## src/rtl/stmt_arbiter.sv

```systemverilog
// Shares one declaration checker between two character requesters, one whole statement (up to ';') at a time.
// Define STMT_ARB_TIMEOUT_EN to force release of a stalled grant after TIMEOUT idle cycles.
module stmt_arbiter #(
  parameter int         TIMEOUT   = 16,
  parameter logic [7:0] IDLE_BYTE = 8'h20
) (
  input  logic       clk,
  input  logic       reset,
  input  logic       req0_valid,
  input  logic [7:0] req0_data,
  output logic       req0_ready,
  input  logic       req1_valid,
  input  logic [7:0] req1_data,
  output logic       req1_ready,
  output logic [7:0] chk_in,
  output logic       chk_rst,
  input  logic       chk_out,
  output logic       res0_valid,
  output logic       res1_valid,
  output logic       res_ok,
  output logic [7:0] ok_cnt0,
  output logic [7:0] ok_cnt1
);

  typedef enum logic [1:0] {IDLE, GRANT0, GRANT1, FLUSH} state_t;

  state_t     state;
  logic       ptr;
  logic       tag1_valid, tag1_owner;
  logic       tag2_valid, tag2_owner;
  logic       xfer0, xfer1, xfer, semi, flush;
  logic [7:0] xfer_data;

`ifdef STMT_ARB_TIMEOUT_EN
  logic [7:0] stall;
  assign flush = (state == FLUSH);
`else
  assign flush = 1'b0;
`endif

  assign req0_ready = (state == GRANT0);
  assign req1_ready = (state == GRANT1);
  assign xfer0      = req0_ready & req0_valid;
  assign xfer1      = req1_ready & req1_valid;
  assign xfer       = xfer0 | xfer1;
  assign xfer_data  = xfer1 ? req1_data : req0_data;
  assign semi       = xfer & (xfer_data == 8'h3B);

  // Tag stage 2 lines up with the checker's verdict for the ';' accepted two cycles earlier.
  assign res0_valid = (tag2_valid & ~tag2_owner) | (flush & ~ptr);
  assign res1_valid = (tag2_valid & tag2_owner) | (flush & ptr);
  assign res_ok     = tag2_valid & chk_out & ~flush;
  assign chk_rst    = reset | flush;

  always_ff @(posedge clk) begin
    if (reset) begin
      state      <= IDLE;
      ptr        <= 1'b1;
      chk_in     <= IDLE_BYTE;
      tag1_valid <= 1'b0;
      tag1_owner <= 1'b0;
      tag2_valid <= 1'b0;
      tag2_owner <= 1'b0;
      ok_cnt0    <= 8'd0;
      ok_cnt1    <= 8'd0;
`ifdef STMT_ARB_TIMEOUT_EN
      stall      <= 8'd0;
`endif
    end else begin
      chk_in     <= xfer ? xfer_data : IDLE_BYTE;
      tag1_valid <= semi;
      tag1_owner <= xfer1;
      tag2_valid <= tag1_valid;
      tag2_owner <= tag1_owner;

      if (res0_valid & res_ok & (ok_cnt0 != 8'hFF)) ok_cnt0 <= ok_cnt0 + 8'd1;
      if (res1_valid & res_ok & (ok_cnt1 != 8'hFF)) ok_cnt1 <= ok_cnt1 + 8'd1;

      case (state)
        IDLE: begin
          // On a tie, ptr names the requester served last, so the other one wins.
          if (req0_valid && (!req1_valid || ptr)) state <= GRANT0;
          else if (req1_valid)                    state <= GRANT1;
        end
        GRANT0, GRANT1: begin
          if (semi) begin
            state <= IDLE;
            ptr   <= (state == GRANT1);
          end
`ifdef STMT_ARB_TIMEOUT_EN
          if (xfer) begin
            stall <= 8'd0;
          end else if (stall == 8'(TIMEOUT - 1)) begin
            state <= FLUSH;
            ptr   <= (state == GRANT1);
            stall <= 8'd0;
          end else begin
            stall <= stall + 8'd1;
          end
`endif
        end
        FLUSH:   state <= IDLE;
        default: state <= IDLE;
      endcase
    end
  end

endmodule
```

## config.mk

```make
export PLATFORM = asap7
export DESIGN_NAME = stmt_arbiter
export DESIGN_NICKNAME = d
export VERILOG_FILES = /design/src/rtl/stmt_arbiter.sv
export SDC_FILE = /design/constraint.sdc
export NUM_CORES = 1
export LEC_CHECK = 0
export BUFFER_PORTS_ARGS = -buffer_cell BUFx2_ASAP7_75t_R
export CAP_MARGIN = 10
export CORE_ASPECT_RATIO = 1.4
export CORE_MARGIN = 1.2
export CORE_UTILIZATION = 45
export CORNER = BC
export DETAILED_ROUTE_END_ITERATION = 8
export PLACE_DENSITY = 0.72
export SYNTH_ARGS = -nofsm -noshare
export SYNTH_HDL_FRONTEND = slang
export SYNTH_SLANG_ARGS = --single-unit
export TNS_END_PERCENT = 10
```

## constraint.sdc

```tcl
# times in ps, capacitances in fF
create_clock -name clk -period 250 [get_ports clk]
set_input_delay 25 -clock clk [delete_from_list [all_inputs] [get_ports clk]]
set_output_delay 25 -clock clk [all_outputs]
set_load 1 [all_outputs]
```

==> out/metrics.cfg, run 1 <==
[global_routing]
grtUsageTotal_pct = 5.63
grt_pass1_vias = 1566
grt_pass1_wl_um = 642
grt.overflow.total = 0
grt_max_degree = 20

[placement]
numPortBuffers = 50
gp_congestion = 0.486
dp_slack_ps = 55.5
hpwl_um = 315
place_area_um2 = 27.3

[drt]
wl_m3_um = 176
drt-total-wl_um = 378
wire_per_inst_um = 1.29
m4_length_um = 37
antenna_left = 0
vias = 1553
drc = 0
drt_iter0_drc = 29
dr.pass1.iters = 2
routedLengthm2_um = 138
vias_per_cell = 5.28

[min_path]
min_path_type = input pin to flop
min_from = reset

[yosys]
ys_warn_count = 1
post_synth.cell_area_avg_um2 = 0.122
ys.flop_type = DFFHQNx1
synth_cells = 182
async_flop_share_pct = 0
yosysTopAreaCell = DFFHQNx1
synth_comb_area_leader = simple AND/OR/NAND/NOR gates
ys_ff_latch = 31
ys_types = 30
ys_top_cells_by_count = 35 x INVx1, 31 x DFFHQNx1, 26 x AND2x2
yosysMostFrequentCell = INVx1
synth.area.top_cells = DFFHQNx1 41%, AND2x2 10%, INVx1 6.9%
synth_nets = 203
yosysSeqAreaShare_pct = 40.5
synthAdderAreaFrac_pct = 0
syn-cell-area_um2 = 22.3
synth_xor_area_share_pct = 4.51
yosys.area_share.simple_pct = 33.0
synth_top_area_share_pct = 40.5
synth_compound_area_share_pct = 12.8

[sta]
relSlewSlack_pct = 70.9
rsz0062_at_grt = false
final.min_clock_period_ps = 190
fin_ws_ps = 59.7
hold_violations = 0
fin_setup_tns_ps = 0
setup_viol = 0
period_share_pct = 76.1
finClkSkew_ps = 2.76
drv_slew = 0
fmax_mhz = 5250
tightest_slew_ps = 93.1

[power]
netSwitchingFraction_pct = 23.5
p_comb_share_pct = 11.2
powerDensity_nw_per_um2 = 12900
power_uw = 360
vdd_drop_max_uv = 4800
switching_power_uw = 84.7
power.share.clock_pct = 34.5
leakagePower_uw = 0.0169
seqPwrFrac_pct = 54.3
intPower_uw = 276

[setup_path]
cp_max_fo = 8
worstSetupPathType = flop to flop
crit_path_end_kind = flop
cp-start-kind = flop
arrival_ps = 226
rr_startpoint = state[0]$_SDFFE_PP0P_
startpoint = state[0]$_SDFFE_PP0P_
required_ps = 286

[layout]
nets = 255
final_area_um2 = 28.0
num_antenna_cells = 0
drive_gt1_share_pct = 41.9
area_growth_pct = 25.8

[clock_network]
root_buffer = BUFx2
cts_sinks = 31
cts_buffers = 5
cts_htree_levels = 2
postCtsSetupBuffers = 0
cts_buffer_depth = 2
cts_hold_repair.buffers = 0
clk_latency_ps = 36
tritoncts = done
clk_pin_slew_ps = 21
ctsResizeCount = 0

[floorplanning]
row_count = 30
coreArea_um2 = 47.7
io_pins = 51
fp.dieH_um = 10.7
die-width_um = 8.35
dieArea_um2 = 89.5
start_util_pct = 46.8

[run]
cap_violations = 0

[status]
status = completed

## critical path: stages, from the launching register on
cell and delay, ps:
DFFHQNx1 59, INVx4 10, OR3x2 32, OR5x1 38, AO22x2 26, AO32x1 24
## path summary, 6_finish.rpt
| check | endpoint | slack (ps) | depth (start not counted) |
|---|---|---|---|
| min reg2reg | tag2_valid$_SDFF_PP0_ | 31 | 1 |
| max | state[1]$_SDFFE_PP0P_ | 60 | 5 |
| min | ok_cnt1[7]$_SDFFE_PP0P_ | 4 | 2 |
| max reg2reg | state[1]$_SDFFE_PP0P_ | 60 | 5 |
## cell usage in the layout, fill, tap and decap left out
master    count
BUFx2        55
INVx1        35
DFFHQNx1     31
AND2x2       26
NAND2x1      11
NOR2x1       10
AND3x1        9
AO21x1        9
OR3x1         6
OR4x1         4
OR5x1         4
XNOR2x1       3
OA21x2        3
AOI21x1       3
XNOR2x2       3
AND4x1        3
AO211x2       2
OAI21x1       2
AO32x1        2
INVx2         1
INVx4         1
AND4x2        1
AND3x2        1
NOR3x1        1
OR3x2         1
NAND3x1       1
AND5x1        1
AO22x2        1
AOI221x1      1
OA211x2       1
BUFx4f        1
BUFx12        1
## power groups by stage
stage / combinational [uW] / clock, uW / sequential (uW)
6_report: 40.5 / 124 / 196
5_1_grt: 43.0 / 130 / 196
4_1_cts: 40.7 / 126 / 196
3_5_place_dp: 40.6 / 0 / 203
3_3_place_gp: 40.6 / 0 / 203
2_1_floorplan: 26.0 / 0 / 203
## metrics by stage
step	util, %	cells	hold slack [ps]
floorplan	-	182	31.5
global placement	57.3	287	32.9
detailed placement	57.3	287	33.3
CTS	58.8	294	3.86
global route	58.8	294	3.74
finish	58.8	294	4.31
## flip-flops by register name, summed over array words and instances, names as in the netlist
signal,flops
chk_in,8
ok_cnt0,8
ok_cnt1,8
state,2
ptr,1
tag1_owner,1
tag1_valid,1
tag2_owner,1
tag2_valid,1
## cell families after synthesis
logic type	Yosys count
AOI/OAI and AO/OA	24
xor gates and xnor gates	6
buffers and inverters	42
and+or+nand+nor	79
DFF	31
## area by class of cell
| cell class | instances | area (um2) |
|---|---|---|
| Timing Repair Buffer | 50 | 3.65 |
| Tap cell | 60 | 1.75 |
| Clock buffer | 7 | 0.714 |
| Fill cell | 292 | 19.6 |
| Inverter | 37 | 1.68 |
| Multi-Input combinational cell | 109 | 11.2 |
| Sequential cell | 31 | 9.04 |
## metal layers
| layer | vias to the layer above | GRT usage (%) | share of wire (%) |
|---|---|---|---|
| M6 | 0 | 0 | 0 |
| M1 | 686 | - | - |
| M5 | 0 | 3.30 | 7.1 |
| M4 | 31 | 2.82 | 9.8 |
| M3 | 79 | 11.0 | 47 |
| M7 | - | 0 | 0 |
| M2 | 757 | 10.6 | 37 |
(Power assumes the default switching activity.)
==> inputs of run 2 (changes only) <==
- ABC_AREA: default -> 1
- PLACE_DENSITY: 0.72 -> 0.73
- clock period: 250 -> 170 ps (I/O delays scaled with it)
==> run 2 against run 1 <==
  * The flow now finishes with violations (setup timing)
  * Clock power grew 56%
  * Utilization is 5.0 points higher
  * Final cell count rose by 21%
  * Count of clock-buffer cells in the layout unchanged
  * Wire length grew 11%
  * Combinational power increased to 3.8 times the previous value
  * Largest cell class unchanged
  * Sequential cell count unchanged
  * Critical path type unchanged
  * Worst hold slack lost 1.4 ps
  * Synthesized cell count is 13% higher
==> out/metrics.cfg, run 2 <==
[clock_network]
cts_buffers = 5
clk_pin_slew_ps = 22
cts_buffer_depth = 2
cts_htree_levels = 2
tritoncts = done
root_buffer = BUFx2
clk_latency_ps = 37
cts_sinks = 31
cts_hold_repair.buffers = 0

[setup_path]
crit_slowest_cell = DFFHQNx2
crit_buf_inv = 2
path_delay_family = simple AND/OR/NAND/NOR gates
crit_path_end_kind = flop
cp-start-kind = flop
crit_path_frequent_cell = NAND3x2
cpPeakStageDelay_ps = 54
arrival_ps = 224
cp_max_fo = 8
cp_cell_sequence = INVx6, NAND3x2, BUFx6f, NAND2x2, OAI21x1, OR3x2, OR3x1, NAND3x2
worst-path-stages = 8
required_ps = 196
r2r_slack_ps = -27
r2r_end = ptr$_SDFFE_PP1P_
worstSetupPathType = flop to flop
rr_startpoint = state[1]$_SDFFE_PP0P_
r2r_cells = 8

[floorplanning]
io_pins = 51
start_util_pct = 46.8
dieArea_um2 = 98.5
die-width_um = 8.74
fp.dieH_um = 11.3
row_count = 32
coreArea_um2 = 54.1

[yosys]
yosysSeqAreaShare_pct = 35.7
synth_nets = 226
ys.flop_type = DFFHQNx1
syn-cell-area_um2 = 25.3
async_flop_share_pct = 0
yosysMostFrequentCell = INVx1
yosysTopAreaCell = DFFHQNx1
synthAdderAreaFrac_pct = 0
synth.area.top_cells = DFFHQNx1 36%, NAND2x1 6.9%, NOR2x1 6.9%
synth_xor_area_share_pct = 0
ys_top_cells_by_count = 38 x INVx1, 31 x DFFHQNx1, 20 x NAND2x1, 20 x NOR2x1, 14 x AND2x2
yosys.area_share.simple_pct = 39.2
synth_top_area_share_pct = 35.7
ys_ff_latch = 31
ys_types = 25
synth_comb_area_leader = simple AND/OR/NAND/NOR gates
synth_compound_area_share_pct = 12.7
synth_cells = 205
post_synth.cell_area_avg_um2 = 0.123
ys_warn_count = 1

[placement]
numPortBuffers = 50
dp_slack_ps = -33.7
gp_congestion = 0.496
hpwl_um = 360
dp_cells = 343

[layout]
multiInputGateArea_um2 = 13.4
num-fill-cells = 327
seq_area_um2 = 9.05
nets = 312
final_cells = 356
final_common_cell = BUFx2
largest_registers = chk_in x8, ok_cnt0 x8, ok_cnt1 x8
utilization_pct = 63.8
num_antenna_cells = 0
area_growth_pct = 36.5
layout_common_cells = 54 x BUFx2, 38 x INVx1, 32 x BUFx3, 30 x DFFHQNx1, 19 x NOR2x1
drive_gt1_share_pct = 51.0

[drt]
drc = 0
vias_per_cell = 4.90
dr.pass1.iters = 5
drt_iter0_drc = 17
antenna_left = 0
wire_per_inst_um = 1.17
drt-total-wl_um = 418
vias = 1743

[power]
leakagePower_uw = 0.0237
vdd_drop_max_uv = 3890
powerDensity_nw_per_um2 = 18400

[sta]
fin_setup_tns_ps = -131
period_share_pct = 116
tightest_slew_ps = 43.4
hold_slack_ps = 2.90
fmax_mhz = 5070
relSlewSlack_pct = 86.4
drv_slew = 0
setup_viol = 9
rsz0062_at_grt = true
hold_violations = 0
final.min_clock_period_ps = 197
finClkSkew_ps = 2.70
fin_ws_ps = -27.4

[min_path]
whs_path_depth = 4
min_path_type = input pin to flop
hold-path-endpoint = chk_in[2]$_SDFF_PP0_
min_from = req1_data[2]

[status]
status = complete, but fails checks
violations = setup timing

[global_routing]
grt_max_degree = 16
grtUsageTotal_pct = 5.68
grt_pass1_vias = 1770
grt_pass1_wl_um = 718
grt.overflow.total = 0

[run]
cap_violations = 0

[run 2: cell types whose count changed in the layout (fill, tap and decap cells not counted), moves of 5 or more]
cell	change
NAND3x1	+7
AOI21x1	+6
OR3x1	-5
NOR2x1	+9
NAND2x1	+7
OA21x2	+5
BUFx3	+32
NAND2x2	+10
BUFx6f	+6
AND2x2	-12
[run 2: worst register-to-register path: stages (launching register included)]
cell and delay, ps:
DFFHQNx2 54, INVx6 10, NAND3x2 10, BUFx6f 20
NAND2x2 12, OAI21x1 10, OR3x2 29, OR3x1 29
NAND3x2 13
[run 2: how the worst max path moves through the flow]
stage	end	from	slack [ps]
4_1_cts	ptr$_SDFFE_PP1P_	state[1]$_SDFFE_PP0P_	-27
5_1_grt	state[0]$_SDFFE_PP0P_	state[1]$_SDFFE_PP0P_	-35
3_5_place_dp	state[0]$_SDFFE_PP0P_	state[1]$_SDFFE_PP0P_	-34
3_3_place_gp	ptr$_SDFFE_PP1P_	state[1]$_SDFFE_PP0P_	-30
6_report	ptr$_SDFFE_PP1P_	state[1]$_SDFFE_PP0P_	-27
2_1_floorplan	ok_cnt1[6]$_SDFFE_PP0P_	ok_cnt1[1]$_SDFFE_PP0P_	-27
[run 2: logic make-up after synthesis]
logic type | Yosys count
AND/OR/NAND/NOR | 91
flip-flops | 31
AO/OA/AOI/OAI | 30
buffers and inverters | 53
[run 2: stage by stage]
stage	power [uW]	area [um2]
2_1_floorplan	399	25.5
3_3_place_gp	438	33.0
3_5_place_dp	439	33.0
4_1_cts	630	34.2
5_1_grt	654	34.6
6_report	634	34.6
[run 2: layer usage]
metal	routed length [um]	vias to the layer above	global-route usage (%)
M2	145	862	10.1
M1	-	785	-
M5	23	0	2.78
M4	36	25	2.40
M7	0	-	0
M3	212	71	12.4
M6	0	0	0
[run 2: layout make-up]
class	instances	area share [%]
inverters	45	6.24
flip-flops and latches	31	26.2
repair buffers	87	21.0
clock inverters	1	0.211
well taps	64	5.40
multi-input cells	121	38.9
clock buffers	7	2.07
[run 2: where the power goes]
group / switching [uW] / internal [uW] / total, uW
clock network: 96.8 / 96.2 / 193
registers: 4.34 / 284 / 288
logic: 78.6 / 74.6 / 153
[run 2: what timing repair did]
item,in CTS,in global routing
endpoints found under the setup margin,13,16
pin swaps,9,12
setup buffers,3,2
gates resized for setup,6,6
==> inputs of run 3 (changes only) <==
- CORE_UTILIZATION: 45 -> 48
- PLACE_DENSITY: 0.73 -> 0.77
- SKIP_LAST_GASP: default -> 1
==> run 3 against run 2 <==
  * The run still ends with setup timing unresolved
  * Non-clock buffer count shrank 2
  * Setup slack lost 0.50 ps
  * Sequential power is essentially flat
  * Utilization grew 3.6 points
  * Die area shrank 4.7%
  * Critical endpoint unchanged
==> out/metrics.cfg, run 3 (same netlist as run 2, synthesis figures left out) <==
[setup_path]
cp-start-kind = flop
crit_path_end_kind = flop
r2r_cells = 10
arrival_ps = 224
required_ps = 196
worstSetupPathType = flop to flop
cp_max_fo = 7

[global_routing]
grt_pass1_wl_um = 776
grtUsageTotal_pct = 6.44
grt.overflow.total = 0
grt_max_degree = 16
grt_pass1_vias = 1826

[floorplanning]
die-width_um = 8.54
start_util_pct = 50.0
dieArea_um2 = 93.8
row_count = 31
io_pins = 51
fp.dieH_um = 11.0
coreArea_um2 = 50.6

[sta]
rsz0062_at_grt = true
fmax_mhz = 5050
hold_violations = 0
finClkSkew_ps = 3.01
setup_viol = 11
final.min_clock_period_ps = 198
fin_ws_ps = -27.9
period_share_pct = 116
tightest_slew_ps = 43.9
drv_slew = 0
relSlewSlack_pct = 86.3

[clock_network]
cts_buffers = 5
clk_latency_ps = 37
clk_pin_slew_ps = 20
cts_hold_repair.buffers = 0
tritoncts = done
cts_htree_levels = 2
root_buffer = BUFx2
cts_buffer_depth = 2
cts_sinks = 31

[power]
powerDensity_nw_per_um2 = 18300
power.share.clock_pct = 29.9
leakagePower_uw = 0.0232
netSwitchingFraction_pct = 27.9
switching_power_uw = 174
seqPwrFrac_pct = 46.3
intPower_uw = 450
p_comb_share_pct = 23.9
vdd_drop_max_uv = 4190

[layout]
final_cells = 352
num_antenna_cells = 0
layout_common_cells = 57 x BUFx2, 38 x INVx1, 30 x DFFHQNx1, 29 x BUFx3, 20 x NOR2x1
largest_registers = chk_in x8, ok_cnt0 x8, ok_cnt1 x8
area_growth_pct = 34.8
nets = 310
drive_gt1_share_pct = 49.7
final_common_cell = BUFx2

[drt]
routedLengthm2_um = 141
drt_iter0_drc = 4
dr.pass1.iters = 3
wl_m3_um = 224
drc = 0
vias = 1752
vias_per_cell = 4.98
m4_length_um = 46
wire_per_inst_um = 1.23
antenna_left = 0
drt-total-wl_um = 433

[status]
violations = setup timing
status = complete, but fails checks

[min_path]
min_path_type = input pin to flop
whs_path_depth = 4

[run]
cap_violations = 0

[placement]
gp_congestion = 0.496
numPortBuffers = 50
hpwl_um = 370
dp_slack_ps = -32.8
dp_cells = 342

run 3: cell types whose count changed in the layout (fill, tap and decap cells not counted), sizes merged:
cell	delta
BUF	-1
INV	-1
run 3: timing repair:
action	4_1_cts	5_1_grt
setup buffers	2	0
gates resized for setup	4	0
pin swaps	7	0
endpoints found under the setup margin	11	15
gates cloned	0	0
run 3: area by class of cell:
cell class              count  area (um2)
multi-input cells         121        13.3
inverters                  45        2.16
flip-flops and latches     31        9.05
fillers                   301        16.5
well taps                  62        1.81
repair buffers             85        7.06
clock buffers               8       0.744
run 3: path summary, 6_finish.rpt:
path / startpoint / endpoint / slack, ps
max: state[1]$_SDFFE_PP0P_ / ptr$_SDFFE_PP1P_ / -28
min: req1_data[2] / chk_in[2]$_SDFF_PP0_ / 4
max reg2reg: state[1]$_SDFFE_PP0P_ / ptr$_SDFFE_PP1P_ / -28
min reg2reg: tag1_valid$_SDFF_PP0_ / tag2_valid$_SDFF_PP0_ / 30
run 3: power by group through the flow:
| stage | Sequential [uW] | Combinational, uW | Clock, uW |
|---|---|---|---|
| 2_1_floorplan | 297 | 103 | 0 |
| 5_1_grt | 288 | 156 | 195 |
| 4_1_cts | 288 | 150 | 188 |
| 3_3_place_gp | 299 | 141 | 0 |
| 6_report | 288 | 149 | 186 |
| 3_5_place_dp | 299 | 143 | 0 |
run 3: worst max-delay path, stage by stage, from the launching register on:
cell      delay [ps]
DFFHQNx2          54
BUFx6f            19
NOR2x2            16
NAND3x1           10
NAND2x1           12
NOR2x1            16
NAND3x2           14
INVx2              8
NAND2x2           15
NAND2x2           10
NAND3x2            9
run 3: routing by layer:
layer | GRT usage [%] | vias to the layer above | share of wire [%]
M7 | 0 | - | 0
M6 | 0 | 0 | 0
M5 | 2.75 | 0 | 4.8
M4 | 3.11 | 24 | 11
M3 | 13.6 | 82 | 52
M2 | 11.9 | 864 | 33
M1 | - | 782 | -
run 3: stage by stage:
stage	cell area (um2)	utilization [%]	TNS [ps]	total power (uW)	hold slack [ps]
2_1_floorplan	25.5	-	-211	399	22.6
3_3_place_gp	33.1	65.3	-212	440	33.0
3_5_place_dp	33.1	65.3	-223	441	33.0
4_1_cts	34.1	67.4	-177	626	3.76
5_1_grt	34.1	67.4	-290	640	3.56
6_report	34.1	67.4	-174	623	4.40
